`config.mk`:
```
export PLATFORM = ihp-sg13g2
export DESIGN_NAME = popcount_seq_acc
export DESIGN_NICKNAME = d
export VERILOG_FILES = /design/src/rtl/popcount_pkg.sv /design/src/rtl/popcount_chunk.sv /design/src/rtl/popcount_seq_acc.sv
export SDC_FILE = /design/constraint.sdc
export NUM_CORES = 1
export LEC_CHECK = 0
export ABC_AREA = 1
export BUFFER_PORTS_ARGS = -buffer_cell sg13g2_buf_2
export CAP_MARGIN = 20
export CORE_MARGIN = 22
export CORE_UTILIZATION = 58
export CTS_BUF_LIST = sg13g2_buf_8
export CTS_CLUSTER_SIZE = 8
export DETAILED_ROUTE_END_ITERATION = 16
export PLACE_DENSITY_LB_ADDON = 0.08
export SYNTH_ARGS = -nofsm -noshare
export SYNTH_HDL_FRONTEND = slang
export SYNTH_SLANG_ARGS = --single-unit
```
`constraint.sdc`:
```
create_clock -name clk -period 2 [get_ports clk]
set_input_delay 0 -clock clk [delete_from_list [all_inputs] [get_ports clk]]
set_output_delay 0 -clock clk [all_outputs]
set_load 0.02 [all_outputs]
```
`src/rtl/popcount_pkg.sv`:
```
`default_nettype none
// ============================================================================
//  Module      : popcount_pkg
//  Description : Shared types and elaboration-time helpers for the sequential
//                popcount engine: ceiling log2, ceiling division (number of
//                chunks per vector) and the controller state encoding.
//  Revision    : 1.0 - initial release
// ============================================================================
package popcount_pkg;

    // Controller states: IDLE accepts, RUN accumulates, DONE presents result.
    typedef enum logic [1:0] {
        ST_IDLE = 2'd0,
        ST_RUN  = 2'd1,
        ST_DONE = 2'd2
    } state_t;

    // Smallest r with 2**r >= x (0 for x <= 1).
    function automatic int clog2_up(input int x);
        int r;
        r = 0;
        for (int i = 0; i < 31; i++) begin
            if ((1 << i) < x) begin
                r = i + 1;
            end
        end
        return r;
    endfunction

    // Number of CHUNK-wide slices needed to cover n bits.
    function automatic int chunk_count(input int n, input int c);
        return (n + c - 1) / c;
    endfunction

endpackage : popcount_pkg
`default_nettype wire

```
`src/rtl/popcount_chunk.sv`:
```
`default_nettype none
// ============================================================================
//  Module      : popcount_chunk
//  Description : Combinational exact popcount of CHUNK bits, built as a
//                balanced binary adder tree over a power-of-two leaf set
//                (unused leaves are zero).
//  Ports       : i_bits  [CHUNK-1:0] bits to count
//                o_count [PCW-1:0]   number of ones in i_bits
//  Revision    : 1.0 - initial release
// ============================================================================
module popcount_chunk
    import popcount_pkg::*;
#(
    parameter  int CHUNK = 8,
    localparam int PCW   = clog2_up(CHUNK + 1)
) (
    input  logic [CHUNK-1:0] i_bits,
    output logic [PCW-1:0]   o_count
);

    localparam int LVL    = clog2_up(CHUNK);
    localparam int LEAVES = 1 << LVL;

    logic [PCW-1:0] w_tree [LEAVES];

    // Level l adds node j+2**l into node j for every j that is a multiple of
    // 2**(l+1); after the last level the root (index 0) holds the total.
    // Every partial sum is bounded by CHUNK, so PCW bits never overflow.
    always_comb begin
        for (int j = 0; j < LEAVES; j++) begin
            w_tree[j] = '0;
        end
        for (int j = 0; j < CHUNK; j++) begin
            w_tree[j] = PCW'(i_bits[j]);
        end
        for (int l = 0; l < LVL; l++) begin
            for (int j = 0; j < LEAVES; j += (2 << l)) begin
                w_tree[j] = w_tree[j] + w_tree[j + (1 << l)];
            end
        end
        o_count = w_tree[0];
    end

endmodule : popcount_chunk
`default_nettype wire

```
`src/rtl/popcount_seq_acc.sv`:
```
`default_nettype none
// ============================================================================
//  Module      : popcount_seq_acc
//  Description : Multi-cycle popcount engine for the ternary-neuron datapath.
//                A vector is accepted over valid/ready, counted CHUNK bits per
//                cycle into an accumulator, and returned with a threshold
//                flag. Approximate mode clears the low APPROX_LSBS result bits.
//  Ports       : clk, rst       clock (rising edge), synchronous active-high reset
//                in_valid/ready input handshake
//                in_data        activation bits (N_IN)
//                in_thresh      activation threshold (CW), captured on accept
//                approx_en      approximate mode, captured on accept
//                out_valid/ready result handshake
//                out_count      popcount, exact or truncated (CW)
//                out_ge         out_count >= captured threshold
//                busy           high while a vector is in flight (RUN/DONE)
//  Revision    : 1.0 - initial release
// ============================================================================
module popcount_seq_acc
    import popcount_pkg::*;
#(
    parameter  int N_IN        = 25,
    parameter  int CHUNK       = 8,
    parameter  int APPROX_LSBS = 1,
    localparam int CW          = clog2_up(N_IN + 1),
    localparam int NCHUNK      = chunk_count(N_IN, CHUNK)
) (
    input  logic            clk,
    input  logic            rst,
    input  logic            in_valid,
    output logic            in_ready,
    input  logic [N_IN-1:0] in_data,
    input  logic [CW-1:0]   in_thresh,
    input  logic            approx_en,
    output logic            out_valid,
    input  logic            out_ready,
    output logic [CW-1:0]   out_count,
    output logic            out_ge,
    output logic            busy
);

    localparam int PW  = NCHUNK * CHUNK;          // zero-padded vector width
    localparam int PCW = clog2_up(CHUNK + 1);     // per-chunk count width
    localparam int IW  = clog2_up(NCHUNK + 1);    // chunk index must reach NCHUNK

    localparam logic [CW-1:0] c_keep_mask = ~CW'((1 << APPROX_LSBS) - 1);

    state_t          r_state;
    state_t          w_state_nxt;
    logic            w_accept;
    logic            w_finish;

    logic [PW-1:0]   r_data;
    logic [CW-1:0]   r_thresh;
    logic            r_approx;
    logic [CW-1:0]   r_acc;
    logic [IW-1:0]   r_idx;
    logic [CW-1:0]   r_count;
    logic            r_ge;

    logic [PCW-1:0]  w_chunk_cnt;
    logic [CW-1:0]   w_count;
    logic            w_ge;

    // The captured vector is shifted right each RUN cycle, so the chunk being
    // counted is always the low CHUNK bits.
    popcount_chunk #(
        .CHUNK   (CHUNK)
    ) u_chunk (
        .i_bits  (r_data[CHUNK-1:0]),
        .o_count (w_chunk_cnt)
    );

    assign w_count = r_approx ? (r_acc & c_keep_mask) : r_acc;
    assign w_ge    = (w_count >= r_thresh);

    // ------------------------------------------------------------------
    // State register
    // ------------------------------------------------------------------
    always_ff @(posedge clk) begin
        if (rst) begin
            r_state <= ST_IDLE;
        end else begin
            r_state <= w_state_nxt;
        end
    end

    // ------------------------------------------------------------------
    // Next state and handshake outputs
    // ------------------------------------------------------------------
    // RUN holds for NCHUNK+1 cycles: NCHUNK accumulate cycles, then one
    // finishing cycle (idx == NCHUNK) that registers count and flag so the
    // outputs are stable for the whole of DONE.
    always_comb begin
        w_state_nxt = r_state;
        in_ready    = 1'b0;
        out_valid   = 1'b0;
        busy        = 1'b0;
        w_accept    = 1'b0;
        w_finish    = 1'b0;
        case (r_state)
            ST_IDLE: begin
                in_ready = 1'b1;
                if (in_valid) begin
                    w_accept    = 1'b1;
                    w_state_nxt = ST_RUN;
                end
            end
            ST_RUN: begin
                busy = 1'b1;
                if (r_idx == IW'(NCHUNK)) begin
                    w_finish    = 1'b1;
                    w_state_nxt = ST_DONE;
                end
            end
            ST_DONE: begin
                busy      = 1'b1;
                out_valid = 1'b1;
                if (out_ready) begin
                    w_state_nxt = ST_IDLE;
                end
            end
            default: begin
                w_state_nxt = ST_IDLE;
            end
        endcase
    end

    // ------------------------------------------------------------------
    // Datapath
    // ------------------------------------------------------------------
    always_ff @(posedge clk) begin
        if (rst) begin
            r_data   <= '0;
            r_thresh <= '0;
            r_approx <= 1'b0;
            r_acc    <= '0;
            r_idx    <= '0;
            r_count  <= '0;
            r_ge     <= 1'b0;
        end else if (w_accept) begin
            r_data   <= PW'(in_data);
            r_thresh <= in_thresh;
            r_approx <= approx_en;
            r_acc    <= '0;
            r_idx    <= '0;
        end else if (w_finish) begin
            r_count  <= w_count;
            r_ge     <= w_ge;
        end else if (r_state == ST_RUN) begin
            r_acc    <= r_acc + CW'(w_chunk_cnt);
            r_data   <= r_data >> CHUNK;
            r_idx    <= r_idx + IW'(1);
        end
    end

    assign out_count = r_count;
    assign out_ge    = r_ge;

endmodule : popcount_seq_acc
`default_nettype wire
```
`ihp-sg13g2_excerpts/config.mk`:
```
# Excerpt of ihp-sg13g2/config.mk
# A value set with ?= is a default, which the design's own settings replace.
export DONT_USE_CELLS += \
sg13g2_lgcp_1 \
sg13g2_sighold \
sg13g2_slgcp_1 \
sg13g2_dfrbp_2
export IO_PLACER_V ?= Metal2
export IO_PLACER_H ?= Metal3
export CORE_MARGIN ?= 17.5
export PLACE_DENSITY ?= 0.65
export MIN_ROUTING_LAYER    ?= Metal2
export MAX_ROUTING_LAYER    ?= Metal5
```
`ihp-sg13g2_excerpts/tech.lef`:
```
# Excerpt of ihp-sg13g2/lef/sg13g2_tech.lef
LAYER Metal1
  TYPE ROUTING ;
  DIRECTION HORIZONTAL ;
  PITCH 0.42 ;
  WIDTH 0.16 ;
END Metal1
LAYER Metal2
  TYPE ROUTING ;
  DIRECTION VERTICAL ;
  PITCH 0.48 ;
  WIDTH 0.20 ;
END Metal2
LAYER Metal3
  TYPE ROUTING ;
  DIRECTION HORIZONTAL ;
  PITCH 0.42 ;
  WIDTH 0.20 ;
END Metal3
LAYER Metal4
  TYPE ROUTING ;
  DIRECTION VERTICAL ;
  PITCH 0.48 ;
  WIDTH 0.20 ;
END Metal4
LAYER Metal5
  TYPE ROUTING ;
  DIRECTION HORIZONTAL ;
  PITCH 0.42 ;
  WIDTH 0.20 ;
END Metal5
# Excerpt of ihp-sg13g2/lef/sg13g2_stdcell.lef
SITE CoreSite
  CLASS CORE ;
  SIZE 0.48 BY 3.78 ;
END CoreSite
```
`ihp-sg13g2_excerpts/setRC.tcl`:
```
# Excerpt of ihp-sg13g2/setRC.tcl
# kohm/um and pF/um, for estimates until the routed wires are extracted.
set_layer_rc -layer Metal2 -resistance 2.53519E-03 -capacitance 1.69121E-04
set_layer_rc -layer Metal3 -resistance 1.54329E-03 -capacitance 1.82832E-04
set_layer_rc -layer Metal4 -resistance 6.31424E-04 -capacitance 1.66454E-04
set_layer_rc -layer Metal5 -resistance 6.84051E-04 -capacitance 8.57431E-05
set_wire_rc -signal -resistance 2.07259E-03 -capacitance 1.73072E-04
set_wire_rc -clock -resistance 2.48603E-03 -capacitance 1.44812E-04
```
`ihp-sg13g2_excerpts/cells.lib`:
```
/* Parts of the Liberty data used for synthesis and timing (excerpt, values as in the source). It
   holds, for a selection of cell families, the type with the most instances after synthesis (run
   1). It also covers part of the worst setup path after layout (run 1). Some of that path's arcs
   have their delay table, with only the index points near the path's slews and loads. Of an arc's
   conditions, only those that set its delay on the path are kept. Everything else is left out. */
/* ihp-sg13g2/lib/sg13g2_stdcell_typ_1p20V_25C.lib */
library (sg13g2_stdcell_typ_1p20V_25C) {
  delay_model : table_lookup;
  capacitive_load_unit (1,pf);
  leakage_power_unit : "1pW";
  time_unit : "1ns";
  voltage_unit : "1V";
  nom_temperature : 25;
  nom_voltage : 1.2;
  operating_conditions (sg13g2_stdcell_typ_1p20V_25C) {
    process : 1;
    temperature : 25;
    voltage : 1.2;
  }
  lu_table_template (TIMING_DELAY_7x7ds1) {
    variable_1 : input_net_transition;
    variable_2 : total_output_net_capacitance;
  }
  cell (sg13g2_a21oi_1) {
    area : 9.072;
    cell_leakage_power : 114.477;
    pin (Y) {
      direction : "output";
      function : "!((A1*A2)+B1)";
    }
    pin (A1) {
      direction : "input";
      capacitance : 0.00301392;
    }
    pin (A2) {
      direction : "input";
      capacitance : 0.00304949;
    }
    pin (B1) {
      direction : "input";
      capacitance : 0.00287829;
    }
  }
  cell (sg13g2_a21oi_2) {
    area : 14.5152;
    pin (Y) {
      direction : "output";
      function : "!((A1*A2)+B1)";
      timing () {
        related_pin : "A1";
        timing_sense : negative_unate;
        timing_type : combinational;
        cell_rise (TIMING_DELAY_7x7ds1) {
          index_1 ("0.0186, 0.0966, 0.174");
          index_2 ("0.001, 0.0468, 0.078");
          values ( \
            "0.0426892, 0.17852, 0.269002", \
            "0.0672979, 0.210893, 0.301835", \
            "0.0802396, 0.238021, 0.330107" \
          );
        }
      }
    }
    pin (A1) {
      direction : "input";
      capacitance : 0.00581304;
    }
    pin (A2) {
      direction : "input";
      capacitance : 0.00608028;
    }
    pin (B1) {
      direction : "input";
      capacitance : 0.00564011;
    }
  }
  cell (sg13g2_dfrbpq_1) {
    area : 48.9888;
    cell_leakage_power : 510.516;
    pin (Q) {
      direction : "output";
      function : "IQ";
      timing () {
        related_pin : "CLK";
        timing_sense : non_unate;
        timing_type : rising_edge;
        cell_rise (TIMING_DELAY_7x7ds1) {
          index_1 ("0.0186, 0.0966, 0.174");
          index_2 ("0.001, 0.0234");
          values ( \
            "0.156312, 0.221556", \
            "0.193883, 0.259702", \
            "0.219552, 0.28525" \
          );
        }
      }
    }
    pin (CLK) {
      direction : "input";
      capacitance : 0.00276968;
    }
    pin (D) {
      direction : "input";
      capacitance : 0.00141962;
    }
    pin (RESET_B) {
      direction : "input";
      capacitance : 0.00508666;
    }
    ff (IQ,IQN) {
      clear : "RESET_B'";
      clocked_on : "CLK";
      next_state : "D";
    }
  }
  cell (sg13g2_nand2_1) {
    area : 7.2576;
    cell_leakage_power : 81.2456;
    pin (Y) {
      direction : "output";
      function : "!(A*B)";
      timing () {
        related_pin : "A";
        timing_sense : negative_unate;
        timing_type : combinational;
        cell_fall (TIMING_DELAY_7x7ds1) {
          index_1 ("0.0186, 0.0966, 0.174, 0.3294");
          index_2 ("0.001, 0.0234, 0.039");
          values ( \
            "0.0301493, 0.124142, 0.187883", \
            "0.0529312, 0.165599, 0.230177", \
            "0.0657727, 0.201198, 0.27019", \
            "0.083334, 0.257155, 0.338092" \
          );
        }
      }
    }
    pin (A) {
      direction : "input";
      capacitance : 0.00288593;
    }
    pin (B) {
      direction : "input";
      capacitance : 0.00297812;
    }
  }
  cell (sg13g2_nor2b_2) {
    area : 12.7008;
    pin (Y) {
      direction : "output";
      function : "!(A+!B_N)";
      timing () {
        related_pin : "B_N";
        timing_sense : positive_unate;
        timing_type : combinational;
        cell_rise (TIMING_DELAY_7x7ds1) {
          index_1 ("0.0186, 0.0966, 0.174");
          index_2 ("0.001, 0.0468, 0.078");
          values ( \
            "0.0785573, 0.213982, 0.30378", \
            "0.116584, 0.252127, 0.34221", \
            "0.14183, 0.278166, 0.368214" \
          );
        }
      }
    }
    pin (A) {
      direction : "input";
      capacitance : 0.00567165;
    }
    pin (B_N) {
      direction : "input";
      capacitance : 0.00268047;
    }
  }
  cell (sg13g2_o21ai_1) {
    area : 9.072;
    pin (Y) {
      direction : "output";
      function : "!((A1+A2)*B1)";
      timing () {
        related_pin : "A1";
        timing_sense : negative_unate;
        timing_type : combinational;
        cell_rise (TIMING_DELAY_7x7ds1) {
          index_1 ("0.0966, 0.174");
          index_2 ("0.001, 0.0234, 0.039");
          values ( \
            "0.0953483, 0.256032, 0.363672", \
            "0.113884, 0.283765, 0.391799" \
          );
        }
      }
    }
    pin (A1) {
      direction : "input";
      capacitance : 0.00337155;
    }
    pin (A2) {
      direction : "input";
      capacitance : 0.0033406;
    }
    pin (B1) {
      direction : "input";
      capacitance : 0.00320963;
    }
  }
  cell (sg13g2_xnor2_1) {
    area : 14.5152;
    pin (Y) {
      direction : "output";
      function : "!(A^B)";
      timing () {
        related_pin : "B";
        timing_sense : positive_unate;
        timing_type : combinational;
        when : "A";
        cell_rise (TIMING_DELAY_7x7ds1) {
          index_1 ("0.0186, 0.0966");
          index_2 ("0.001, 0.0234, 0.039");
          values ( \
            "0.0680719, 0.134896, 0.177704", \
            "0.100331, 0.168662, 0.211868" \
          );
        }
      }
    }
    pin (A) {
      direction : "input";
      capacitance : 0.00562179;
    }
    pin (B) {
      direction : "input";
      capacitance : 0.00508831;
    }
  }
}
```
# Word-level counts from Yosys, hierarchy flattened
# Index checks and enable logic that the tools add are counted.
# word_totals
regBits	47
inputBits	35
word_cells	50
# op_classes
n_addsub	9
magnitude_cmp	1
n_eq_ne	7
mux	15
bitwise	2
n_reduce_logical	8
# op_table
op	n
$mux 25	3
$add 4x4->4	3
$add 1x1->2	4
$mux 1	8
$ne 2x2->1 const B	4
$mux 2	3
$pmux 2 s3	1
$reduce_and 2->1	3
$add 5x4->5	1
$ge 5x5->1	1
$reduce_or 2->1	2
$add 3x1->3 const B	1
$eq 3x3->1 const B	1
$reduce_and 3->1	1
$eq 2x1->1 const B	1
$eq 2x2->1 const B	1
$logic_not 2->1	1
$not 1->1	2
$reduce_bool 2->1	1

# Longest topological paths before layout
# Gate-level depths: netlist (run 1).
# depth
word_depth	5
depth_mapped	17
depth_no_buf	17

# By module
# Synthesis (run 1) repeated with hierarchy kept, for this count alone.
# unflattened
hier_cells	290
area_unflattened_um2	4540.4
# modules_own_cells
mod	instances	cells_each	area_each_um2
popcount_seq_acc	1	246	4154.0
popcount_chunk	1	44	386.5

# Worst setup path after synthesis (run 1)
# OpenSTA, ideal clock, no wires.
# synth_path
path_kind	reg-to-reg
start	register r_data[5]
end	register r_acc[4]
arrival_ps	1354
required_ps	1880
setup_slack_ps	526
stages_incl_launch_ff	16
path_buffers	0
period_less_slack_ps	1474
cell_sequence	dfrbpq_1 nand2_1 nand2_1 nand3_1 nand2_2 nand2_2 a21oi_2 xnor2_1 nand2_1 xnor2_1 o21ai_1 nand2_1 nand2_2 nand2_2 nand2_1 nor2b_2
# synth_between
elab_chain_len	4
# synth_lines
item	line	rtl
start, declared	popcount_seq_acc.sv:53	logic [PW-1:0] r_data;
start signal, assigned	popcount_seq_acc.sv:142	r_data <= PW'(in_data);
start signal, assigned	popcount_seq_acc.sv:152	r_data <= r_data >> CHUNK;
$add 1x1->2	popcount_chunk.sv:38	w_tree[j] = w_tree[j] + w_tree[j + (1 << l)];
$add 4x4->4 (2 in series)	popcount_chunk.sv:38	
$add 5x4->5	popcount_seq_acc.sv:151	r_acc <= r_acc + CW'(w_chunk_cnt);
end signal, assigned	popcount_seq_acc.sv:151	
end, declared	popcount_seq_acc.sv:56	logic [CW-1:0] r_acc;
# No other way between the ends.
# A chain may end at the register's enable or synchronous reset.

# Worst setup path after layout (run 1)
# layout_path
start	register r_data[4]
end	register r_acc[4]
# Same word-level chain as after synthesis.

# Use of the excerpt's cells after synthesis (run 1)
# synth_cells_by_type
cell	n	total_area_um2
dfrbpq_1	47	2302.5
a21oi_1	36	326.6
nand2_1	34	246.8
o21ai_1	19	172.4
xnor2_1	15	217.7
a21oi_2	3	43.5
nor2b_2	1	12.7
types not in the excerpt (16)	131	1122.1
all cells	286	4444.3

# Slew, load and delay along the final worst setup path (run 1)
# With extracted wires. A load is pins plus wire; the timer also models wire resistance, so a delay can differ from the table's value at that load.
# layout_launch
path_kind	reg-to-reg
launch_clk_at_ns	0.1692
# layout_path_arcs
cell	pins	edge_in_out	input_wire_delay_ns	input_transition_ns	fanout	output_load_pF	cell_delay_ns	out_arrival_ns
dfrbpq_1	CLK->Q	rise->rise	0.0000	0.0288	3	0.0155	0.2033	0.3724
nand2_1	A->Y	rise->fall	0.0002	0.0710	3	0.0134	0.1044	0.4770
nand2_1	B->Y	fall->rise	0.0002	0.0924	2	0.0071	0.0725	0.5497
nand3_1	C->Y	rise->fall	0.0000	0.0536	2	0.0107	0.1285	0.6782
nand2_2	B->Y	fall->rise	0.0001	0.1122	4	0.0205	0.0892	0.7675
nand2_2	B->Y	rise->fall	0.0003	0.0681	1	0.0066	0.0619	0.8297
a21oi_2	A1->Y	fall->rise	0.0000	0.0492	2	0.0093	0.0775	0.9072
xnor2_1	B->Y	rise->rise	0.0001	0.0658	1	0.0039	0.0965	1.0037
nand2_1	A->Y	rise->fall	0.0000	0.0686	2	0.0106	0.0903	1.0941
xnor2_1	B->Y	fall->fall	0.0001	0.0770	2	0.0134	0.1472	1.2414
o21ai_1	A1->Y	fall->rise	0.0002	0.1014	2	0.0105	0.1651	1.4067
nand2_1	A->Y	rise->fall	0.0001	0.1380	1	0.0063	0.0895	1.4962
nand2_2	A->Y	fall->rise	0.0000	0.0658	2	0.0103	0.0481	1.5444
nand2_2	A->Y	rise->fall	0.0001	0.0408	1	0.0041	0.0410	1.5855
nand2_1	A->Y	fall->rise	0.0000	0.0386	1	0.0049	0.0402	1.6257
nor2b_2	B_N->Y	rise->rise	0.0000	0.0415	1	0.0029	0.0953	1.7210
# layout_capture
arrival_ns	1.7211
required_ns	2.0495
setup_slack_ns	0.3284

==> results of run 1 <==
[final timing paths]
path	start	end	slack [ps]	cells after the start
max	r_data[4]	r_acc[4]	330	15
min	in_data[19]	r_data[19]	20	3
max reg2reg	r_data[4]	r_acc[4]	330	15
min reg2reg	out_count[3]	out_count[3]	290	2
[logic make-up (layout without fill, tap and decap cells)]
logic type | count (synthesis) | after routing | synth area share, %
buf+inv | 37 | 97 | 5.267
compound gates | 85 | 85 | 18.80
flops | 47 | 47 | 51.81
xor+xnor | 17 | 17 | 5.552
other cells | 1 | 47 | 0.1633
simple gates | 99 | 99 | 18.41
[area by class of cell]
cell class                 instances  area (um^2)  area share [%]
inverter                          23        125.2           2.302
clock buffer                       9        212.3           3.903
clock inverter                     1        5.443          0.1001
tie                               47        341.1           6.271
sequential                        47         2302           42.33
timing repair buffer              64        551.6           10.14
multi-input combinational        201         1901           34.96
[cell usage after synthesis (all sizes together), types with 3 or more instances]
| cell | count | share of area, % |
|---|---|---|
| dfrbpq | 47 | 52 |
| a21oi | 39 | 8.3 |
| nand2 | 39 | 6.8 |
| a22oi | 27 | 6.6 |
| inv | 23 | 2.8 |
| nor2 | 21 | 3.4 |
| o21ai | 19 | 3.9 |
| xnor2 | 15 | 4.9 |
| buf | 14 | 2.4 |
| nor2b | 14 | 2.9 |
| nand3 | 13 | 2.7 |
| nand2b | 3 | 0.61 |
| nor3 | 3 | 0.61 |
[power groups by stage]
stage / Clock, mW / Sequential (mW) / Combinational [mW]
after global routing: 0.598 / 1.36 / 0.253
after detailed placement: 0 / 1.37 / 0.220
after floorplan: 0 / 1.36 / 0.160
final: 0.552 / 1.35 / 0.223
after global placement: 0 / 1.36 / 0.213
after CTS: 0.562 / 1.35 / 0.222
[tightest hold or removal path, cell delays in order]
cell,delay [ps]
buf_2,60
a22oi_1,70
nor2_1,30
[registers in the layout, indices dropped and copies added, names as in the netlist]
signal     cells
out_ge         1
r_state        2
r_acc          5
r_data        25
r_thresh       5
r_idx          3
r_approx       1
out_count      5
[layer usage]
layer,GRT usage [%],part of all wire (%),up-vias
Metal1,-,-,1173
Metal3,9.548,43,38
Metal2,17.10,55,895
Metal5,0,0,-
Metal4,0,2.7,0
[through the flow]
step | setup slack [ps] | instance area (um^2)
6_report | 328.4 | 5440
4_1_cts | 328.9 | 5440
3_5_place_dp | 347.9 | 5206
3_3_place_gp | 427.4 | 5206
2_1_floorplan | 526.0 | 4779
5_1_grt | 106.5 | 5440
[repair_timing]
item,in CTS,in global routing
endpoints found under the hold margin,1,0
endpoints found under the setup margin,0,0
hold buffers,1,0
gates resized for setup,0,0
==> flow_metrics.py, run 1 <==
metrics = {
    "detailed_routing": {
        "ant_nets": 0,
        "drc": 0,
        "wl_metal3_um": 3241,
        "wl_metal4_um": 202,
        "drt_wl_total_um": 7617,
        "metal2Wirelength_um": 4172,
        "initialDrtViolationCount": 124,
        "post_drt_wl_per_cell_um": 19.43,
        "first_pass_iters": 4,
        "num_vias": 2106,
        "via_per_inst": 5.372,
    },
    "power": {
        "fin_total_pwr_mw": 2.130,
        "switching_share_pct": 17.48,
        "combPwrFrac_pct": 10.5,
        "p_sw_mw": 0.3724,
        "intPower_mw": 1.757,
        "pwr-share-clk_pct": 25.9,
        "ir_drop_v": 0.008285,
        "power_frac_seq_pct": 63.6,
        "powerDensity_mw_per_mm2": 391.5,
        "leakagePower_nw": 141.0,
    },
    "hold_path": {
        "hp-class": "input port to register",
    },
    "timing": {
        "fin_tns_setup_ps": 0,
        "drv_fanout": 0,
        "fin_crit_sh_pct": 83.58,
        "whs_ps": 24.79,
        "hold_viol": 0,
        "fin_worst_skew_ps": 2.196,
        "worst_pin_slew_ps": 241.8,
        "setup-violations-final": 0,
        "rsz0062_at_grt": "no",
        "fmax_mhz": 598.2,
        "max-slew-margin-rel_pct": 90.36,
        "period_needed_ps": 1672,
        "slew_violations": 0,
    },
    "finish": {
        "stdcell_count": 392,
        "layout.nets": 428,
        "final_cell_mix": "47 x dfrbpq_1, 47 x tiehi, 43 x buf_2, 36 x a21oi_1, 34 x nand2_1",
        "final_util_pct": 74.88,
        "fillers": 342,
        "area_growth_pct": 22.37,
        "antenna-diode-count": 0,
        "drive_gt1_share_pct": 15.56,
    },
    "job": {
        "maxCapViolCount": 0,
    },
    "cts": {
        "clock_path_buffers": 2,
        "clock_latency_ps": 170,
        "cts_tree": "built",
        "cts_made_buffers": 9,
        "h-tree-depth": 3,
        "clockRootBuffer": "buf_8",
        "clock-sinks": 47,
        "clk_pin_slew_worst_paths_ps": 30,
        "postCtsSetupBuffers": 0,
    },
    "synthesis": {
        "synth_seq_area_share_pct": 51.81,
        "synth-seq-cells": 47,
        "synth_area_mm2": 0.004445,
        "synth_cell_types": 23,
        "yosys_warnings": 1,
        "syn_avg_cell_area_um2": 15.54,
        "synthFlopType": "dfrbpq_1",
        "syn_inst": 286,
    },
    "placement": {
        "gp_congestion": 0.5165,
        "hpwl_um": 6247,
        "dp.cells": 381,
        "portBuffers": 43,
    },
    "grt": {
        "grt_overflow": 0,
        "grt_pass1_vias": 2106,
        "grt_pass1_wl_um": 12590,
        "track_usage_pct": 6.429,
        "grt_max_degree": 9,
        "antenna_found_initial": 0,
    },
    "setup_path": {
        "endpoint_kind": "register",
        "cpPeakStageDelay_ps": 200,
        "path_max_fanout": 4,
        "worstSetupPathType": "register to register",
        "slowest_stage": "dfrbpq_1",
        "arrival_ps": 1720,
        "worst-path-buf-inv": 0,
        "path_common_cell": "nand2_1",
        "path_delay_family": "simple AND/OR/NAND/NOR gates",
        "cp.required_ps": 2050,
        "path_cells": "nand2_1 -> nand2_1 -> nand3_1 -> nand2_2 -> nand2_2 -> a21oi_2 -> xnor2_1 -> nand2_1 -> xnor2_1 -> o21ai_1 -> nand2_1 -> nand2_2 -> nand2_2 -> nand2_1 -> nor2b_2",
        "critPathLaunchType": "register",
    },
    "floorplanning": {
        "ioPinCount": 44,
        "die_x_um": 131.5,
        "rows": 22,
        "n_tap_cell": 0,
        "dieArea_mm2": 0.01730,
        "start_util_pct": 61.19,
        "die_h_um": 131.5,
        "core_mm2": 0.007265,
    },
    "outcome": {
        "status": "completed",
    },
}
Power figures use the tool's default switching activity.
==> inputs of run 2 (changes only) <==
--- a/config.mk
+++ b/config.mk
@@ -5,11 +5,11 @@
 export SDC_FILE = /design/constraint.sdc
 export NUM_CORES = 1
 export LEC_CHECK = 0
-export ABC_AREA = 1
+export ABC_AREA = 0
 export BUFFER_PORTS_ARGS = -buffer_cell sg13g2_buf_2
 export CAP_MARGIN = 20
 export CORE_MARGIN = 22
-export CORE_UTILIZATION = 58
+export CORE_UTILIZATION = 60
 export CTS_BUF_LIST = sg13g2_buf_8
 export CTS_CLUSTER_SIZE = 8
 export DETAILED_ROUTE_END_ITERATION = 16
==> constraint.sdc (replaced) <==
create_clock -name clk -period 1.7 [get_ports clk]
set_input_delay 0 -clock clk [delete_from_list [all_inputs] [get_ports clk]]
set_output_delay 0 -clock clk [all_outputs]
set_load 0.02 [all_outputs]
==> run 2 against run 1 <==
  * Clock skew barely moved
  * First-iteration DRC count rose by 64%
  * Highest routed layer unchanged
  * Global-route usage grew 1.2 points
  * Clock-buffer cell count unchanged
  * Hold slack worse by 21 ps
  * Synthesized cell count up 40%
  * Sequential share of layout area shrank 8.3 points
  * Non-clock buffer count rose by 46
  * Sequential power is 18% higher
  * Critical path depth down 5
  * Power up 25%
  * Cell area increased by 25%
==> flow_metrics.py, run 2 <==
metrics = {
    "synthesis": {
        "synth_common_cells": "83 x nand2_1, 68 x a21oi_1, 47 x dfrbpq_1",
        "syn_inst": 401,
        "yosysTopAreaCell": "dfrbpq_1",
        "synth_seq_area_share_pct": 42.12,
        "synthTopCellsByArea": "dfrbpq_1 42%, a21oi_1 11%, nand2_1 11%, nor2_1 5.8%, buf_1 3.5%",
        "synth_cell_types": 29,
        "synth_most_common_cell": "nand2_1",
        "yosys_warnings": 1,
        "synth_area_mm2": 0.005467,
        "synth-seq-cells": 47,
        "synth_top_area_share_pct": 42.12,
        "syn_avg_cell_area_um2": 13.63,
        "synthFlopType": "dfrbpq_1",
    },
    "detailed_routing": {
        "first_pass_iters": 5,
        "drc": 0,
        "ant_nets": 0,
        "drt_wl_total_um": 10610,
        "num_vias": 2980,
        "initialDrtViolationCount": 203,
        "post_drt_wl_per_cell_um": 19.76,
        "via_per_inst": 5.549,
    },
    "cts": {
        "clock-sinks": 47,
        "clockRootBuffer": "buf_8",
        "clock_path_buffers": 2,
        "cts_made_buffers": 9,
        "h-tree-depth": 3,
        "clk_pin_slew_worst_paths_ps": 30,
        "clock_latency_ps": 170,
        "cts_tree": "built",
    },
    "setup_path": {
        "path_max_fanout": 3,
        "worstSetupPathType": "register to register",
        "cp.required_ps": 1740,
        "endpoint_kind": "register",
        "arrival_ps": 1700,
        "critPathLaunchType": "register",
    },
    "power": {
        "ir_drop_v": 0.003250,
        "leakagePower_nw": 173.7,
        "fin_total_pwr_mw": 2.661,
        "powerDensity_mw_per_mm2": 392.2,
    },
    "timing": {
        "hold_viol": 0,
        "fin_crit_sh_pct": 97.98,
        "drv_fanout": 0,
        "period_needed_ps": 1666,
        "fmax_mhz": 600.3,
        "fin_worst_skew_ps": 2.170,
        "slew_violations": 0,
        "setup-violations-final": 0,
        "worst_pin_slew_ps": 260.6,
        "rsz0062_at_grt": "yes",
        "max-slew-margin-rel_pct": 89.61,
    },
    "placement": {
        "gp_congestion": 0.5209,
        "placed_area_mm2": 0.006249,
        "portBuffers": 43,
        "hpwl_um": 7906,
    },
    "finish": {
        "final_cell_mix": "81 x nand2_1, 66 x a21oi_1, 49 x buf_2, 49 x buf_1, 47 x tiehi",
        "final_util_pct": 75.56,
        "area_growth_pct": 24.13,
        "layout_commonest_cell": "nand2_1",
        "antenna-diode-count": 0,
        "largest_reg_flops": 25,
        "fillers": 416,
        "layout.nets": 573,
        "largest_register": "r_data",
        "drive_gt1_share_pct": 12.85,
        "postLayoutCellArea_mm2": 0.006786,
    },
    "outcome": {
        "status": "completed",
    },
    "grt": {
        "grt_overflow": 0,
        "track_usage_pct": 7.657,
        "antenna_found_initial": 0,
        "grt_max_degree": 9,
        "grt_pass1_vias": 2927,
        "grt_pass1_wl_um": 17160,
    },
    "floorplanning": {
        "rows": 25,
        "dieArea_mm2": 0.01945,
        "ioPinCount": 44,
        "n_tap_cell": 0,
        "die_x_um": 139.5,
        "die_h_um": 139.5,
        "start_util_pct": 60.87,
        "core_mm2": 0.008981,
    },
    "hold_path": {
        "hp-class": "input port to register",
    },
    "job": {
        "maxCapViolCount": 0,
    },
}
[run 2: path summary, 6_finish.rpt]
kind,from,endpoint,slack (ps),cells after the start
hold / removal,rst,out_count[0],4,2
setup / recovery,r_data[6],r_acc[4],30,10
hold reg to reg,out_count[4],out_count[4],300,2
setup reg to reg,r_data[6],r_acc[4],30,10
[run 2: cell families (layout without fill, tap and decap cells)]
logic type                count (synthesis)  after routing  synth area share [%]
AOI/OAI and AO/OA                       102            102                 18.09
other                                     1             47                0.1328
xor gates and xnor gates                 14             14                 3.717
muxes                                     5              5                 1.726
DFF                                      47             47                 42.12
buffers and inverters                    41            131                 5.742
and+or+nand+nor                         191            191                 28.48
[run 2: final cells by class]
type                       instances  area [um^2]  area share (%)
multi-input combinational        312         2863           42.19
sequential                        47         2308           34.01
clock inverter                     1        5.443         0.08021
clock buffer                       9        212.3           3.128
inverter                          11        59.88          0.8824
tie                               47        341.1           5.027
timing repair buffer             110        996.1           14.68
[run 2: where the power goes]
part | internal (mW) | switching, mW
Sequential | 1.56 | 0.0223
Clock | 0.391 | 0.265
Combinational | 0.185 | 0.235
[run 2: worst max-delay path, cell delays in order, from the launching register on]
cell and delay, ps:
dfrbpq_1 190, xor2_1 140, xor2_1 190, buf_1 120
mux2_2 190, a221oi_1 150, nor2_1 80, o21ai_1 160
a21oi_2 100, o21ai_1 100, nand4_1 110
[run 2: timing repair]
item,in CTS,in global routing
gates resized for setup,1,13
hold buffers,12,0
endpoints found under the hold margin,10,0
setup buffers,0,12
endpoints found under the setup margin,1,4
pin swaps,0,13
[run 2: through the flow]
stage / hold slack [ps] / setup TNS, ps / setup WS (ps) / cells
2_1_floorplan: 105.8 / -140.7 / -64.62 / 447
3_3_place_gp: 170.0 / 0 / 53.14 / 503
3_5_place_dp: 172.6 / 0 / 6.698 / 503
4_1_cts: 0.01008 / 0 / 1.625 / 525
5_1_grt: 3.869 / -43.58 / -43.58 / 537
6_report: 4.036 / 0 / 34.29 / 537
[run 2: routing by layer]
layer / up-vias / global-route usage, % / routed length (um)
Metal5: - / 0 / 0
Metal1: 1624 / - / -
Metal4: 0 / 0 / 384
Metal2: 1271 / 20.84 / 5975
Metal3: 85 / 11.04 / 4249
==> inputs of run 3 (changes only) <==
==> constraint.sdc (replaced) <==
create_clock -name clk -period 1.8 [get_ports clk]
set_input_delay 0 -clock clk [delete_from_list [all_inputs] [get_ports clk]]
set_output_delay 0 -clock clk [all_outputs]
set_load 0.02 [all_outputs]
==> run 3 against run 2 <==
  * Wire length fell by 0.37%
  * Sequential share of layout area grew 0.56 points
  * Via count is 1.6% lower
  * Combinational power shrank 14%
  * Final cell count fell by 2.0%
  * Sequential power decreased by 6%
  * Critical path type unchanged
==> flow_metrics.py, run 3 (same netlist as run 2, synthesis figures left out) <==
metrics = {
    "cts": {
        "clockRootBuffer": "buf_8",
        "h-tree-depth": 3,
        "clk_pin_slew_worst_paths_ps": 30,
        "clock_path_buffers": 2,
        "clock-sinks": 47,
        "cts_tree": "built",
        "cts_made_buffers": 9,
        "clock_latency_ps": 170,
    },
    "grt": {
        "grt_max_degree": 9,
        "track_usage_pct": 7.689,
        "grt_pass1_vias": 2955,
        "grt_pass1_wl_um": 17360,
        "antenna_found_initial": 0,
        "grt_overflow": 0,
    },
    "detailed_routing": {
        "first_pass_iters": 4,
        "via_per_inst": 5.576,
        "drt_wl_total_um": 10570,
        "post_drt_wl_per_cell_um": 20.10,
        "initialDrtViolationCount": 156,
        "ant_nets": 0,
        "drc": 0,
        "num_vias": 2933,
    },
    "placement": {
        "gp_congestion": 0.5222,
        "dp.cells": 501,
        "hpwl_um": 8338,
        "placed_area_mm2": 0.006234,
        "place_ws_ps": 6.699,
        "portBuffers": 43,
    },
    "finish": {
        "largest_reg_flops": 25,
        "antenna-diode-count": 0,
        "final_cell_mix": "82 x nand2_1, 68 x a21oi_1, 47 x dfrbpq_1, 47 x tiehi, 45 x buf_1",
        "drive_gt1_share_pct": 11.22,
        "largest_register": "r_data",
        "layout_commonest_cell": "nand2_1",
        "fillers": 438,
        "area_growth_pct": 21.84,
        "layout.nets": 562,
        "stdcell_count": 526,
        "postLayoutCellArea_mm2": 0.006661,
    },
    "timing": {
        "period_needed_ps": 1702,
        "worst_pin_slew_ps": 273.4,
        "hold_viol": 0,
        "fin_crit_sh_pct": 94.55,
        "setup_slack_ps": 98.13,
        "fin_tns_setup_ps": 0,
        "setup-violations-final": 0,
        "slew_violations": 0,
        "drv_fanout": 0,
        "fin_worst_skew_ps": 1.668,
        "fmax_mhz": 587.6,
        "max-slew-margin-rel_pct": 89.10,
    },
    "hold_path": {
        "hp-class": "input port to register",
    },
    "power": {
        "leakagePower_nw": 179.3,
        "powerDensity_mw_per_mm2": 372.9,
        "ir_drop_v": 0.004884,
        "fin_total_pwr_mw": 2.484,
    },
    "job": {
        "maxCapViolCount": 0,
    },
    "outcome": {
        "status": "completed",
    },
    "floorplanning": {
        "dieArea_mm2": 0.01945,
        "ioPinCount": 44,
        "start_util_pct": 60.87,
        "die_h_um": 139.5,
        "n_tap_cell": 0,
        "die_x_um": 139.5,
        "rows": 25,
        "core_mm2": 0.008981,
    },
    "setup_path": {
        "endpoint_kind": "register",
        "worstSetupPathType": "register to register",
        "critPathLaunchType": "register",
        "arrival_ps": 1740,
        "path_max_fanout": 5,
        "cp.required_ps": 1840,
    },
}
-- run 3: cell types whose count changed in the layout (fill, tap and decap cells not counted), sizes merged --
cell,before,now
buf,107,98
dlygate4sd3,12,10
-- run 3: per-stage QoR --
step | util, % | hold WS, ps
after floorplan | - | 105.8
after global placement | 69.41 | 170.1
after detailed placement | 69.41 | 173.4
after CTS | 73.70 | 0.1919
after global routing | 74.16 | 1.512
final | 74.16 | 8.794
-- run 3: layout make-up --
class                           instances  area (um^2)  share of cell area [%]
Sequential cell                        47         2302                   34.57
Inverter                               11        59.88                  0.8989
Clock inverter                          1        5.443                 0.08172
Multi-Input combinational cell        312         2850                   42.79
Timing Repair Buffer                   99        889.1                   13.35
Clock buffer                            9        212.3                   3.187
Tie cell                               47        341.1                   5.121
-- run 3: path summary, 6_finish.rpt --
| path | startpoint | end | slack [ps] | depth (start not counted) |
|---|---|---|---|---|
| max reg2reg | r_data[6] | r_acc[4] | 100 | 10 |
| min | in_data[23] | r_data[23] | 9 | 3 |
| max | r_data[6] | r_acc[4] | 100 | 10 |
| min reg2reg | out_count[2] | out_count[2] | 300 | 2 |
-- run 3: power breakdown --
part	internal (mW)	switching [mW]
combinational	0.155	0.208
clock	0.369	0.253
sequential	1.48	0.0236
total	2.00	0.485
-- run 3: per-layer routing --
layer	up-vias	GRT usage [%]	wire length, um
Metal1	1596	-	-
Metal2	1261	20.23	5894
Metal3	76	11.44	4308
Metal4	0	0.2178	366
Metal5	-	0	0
-- run 3: what timing repair did --
item	4_1_cts	5_1_grt
gates resized for setup	1	3
hold endpoints to repair	10	0
pin swaps	0	3
cloned	0	0
hold buffers	10	0
setup buffers	0	5
endpoints found under the setup margin	1	3
-- run 3: worst max-delay path: stages (launching register included) --
cell      delay (ps)
dfrbpq_1         200
xor2_1           170
xor2_1           220
buf_2            150
mux2_1           140
nor3_2            50
or4_1            200
o21ai_1          120
a21oi_1          110
o21ai_1          110
nand4_1          100
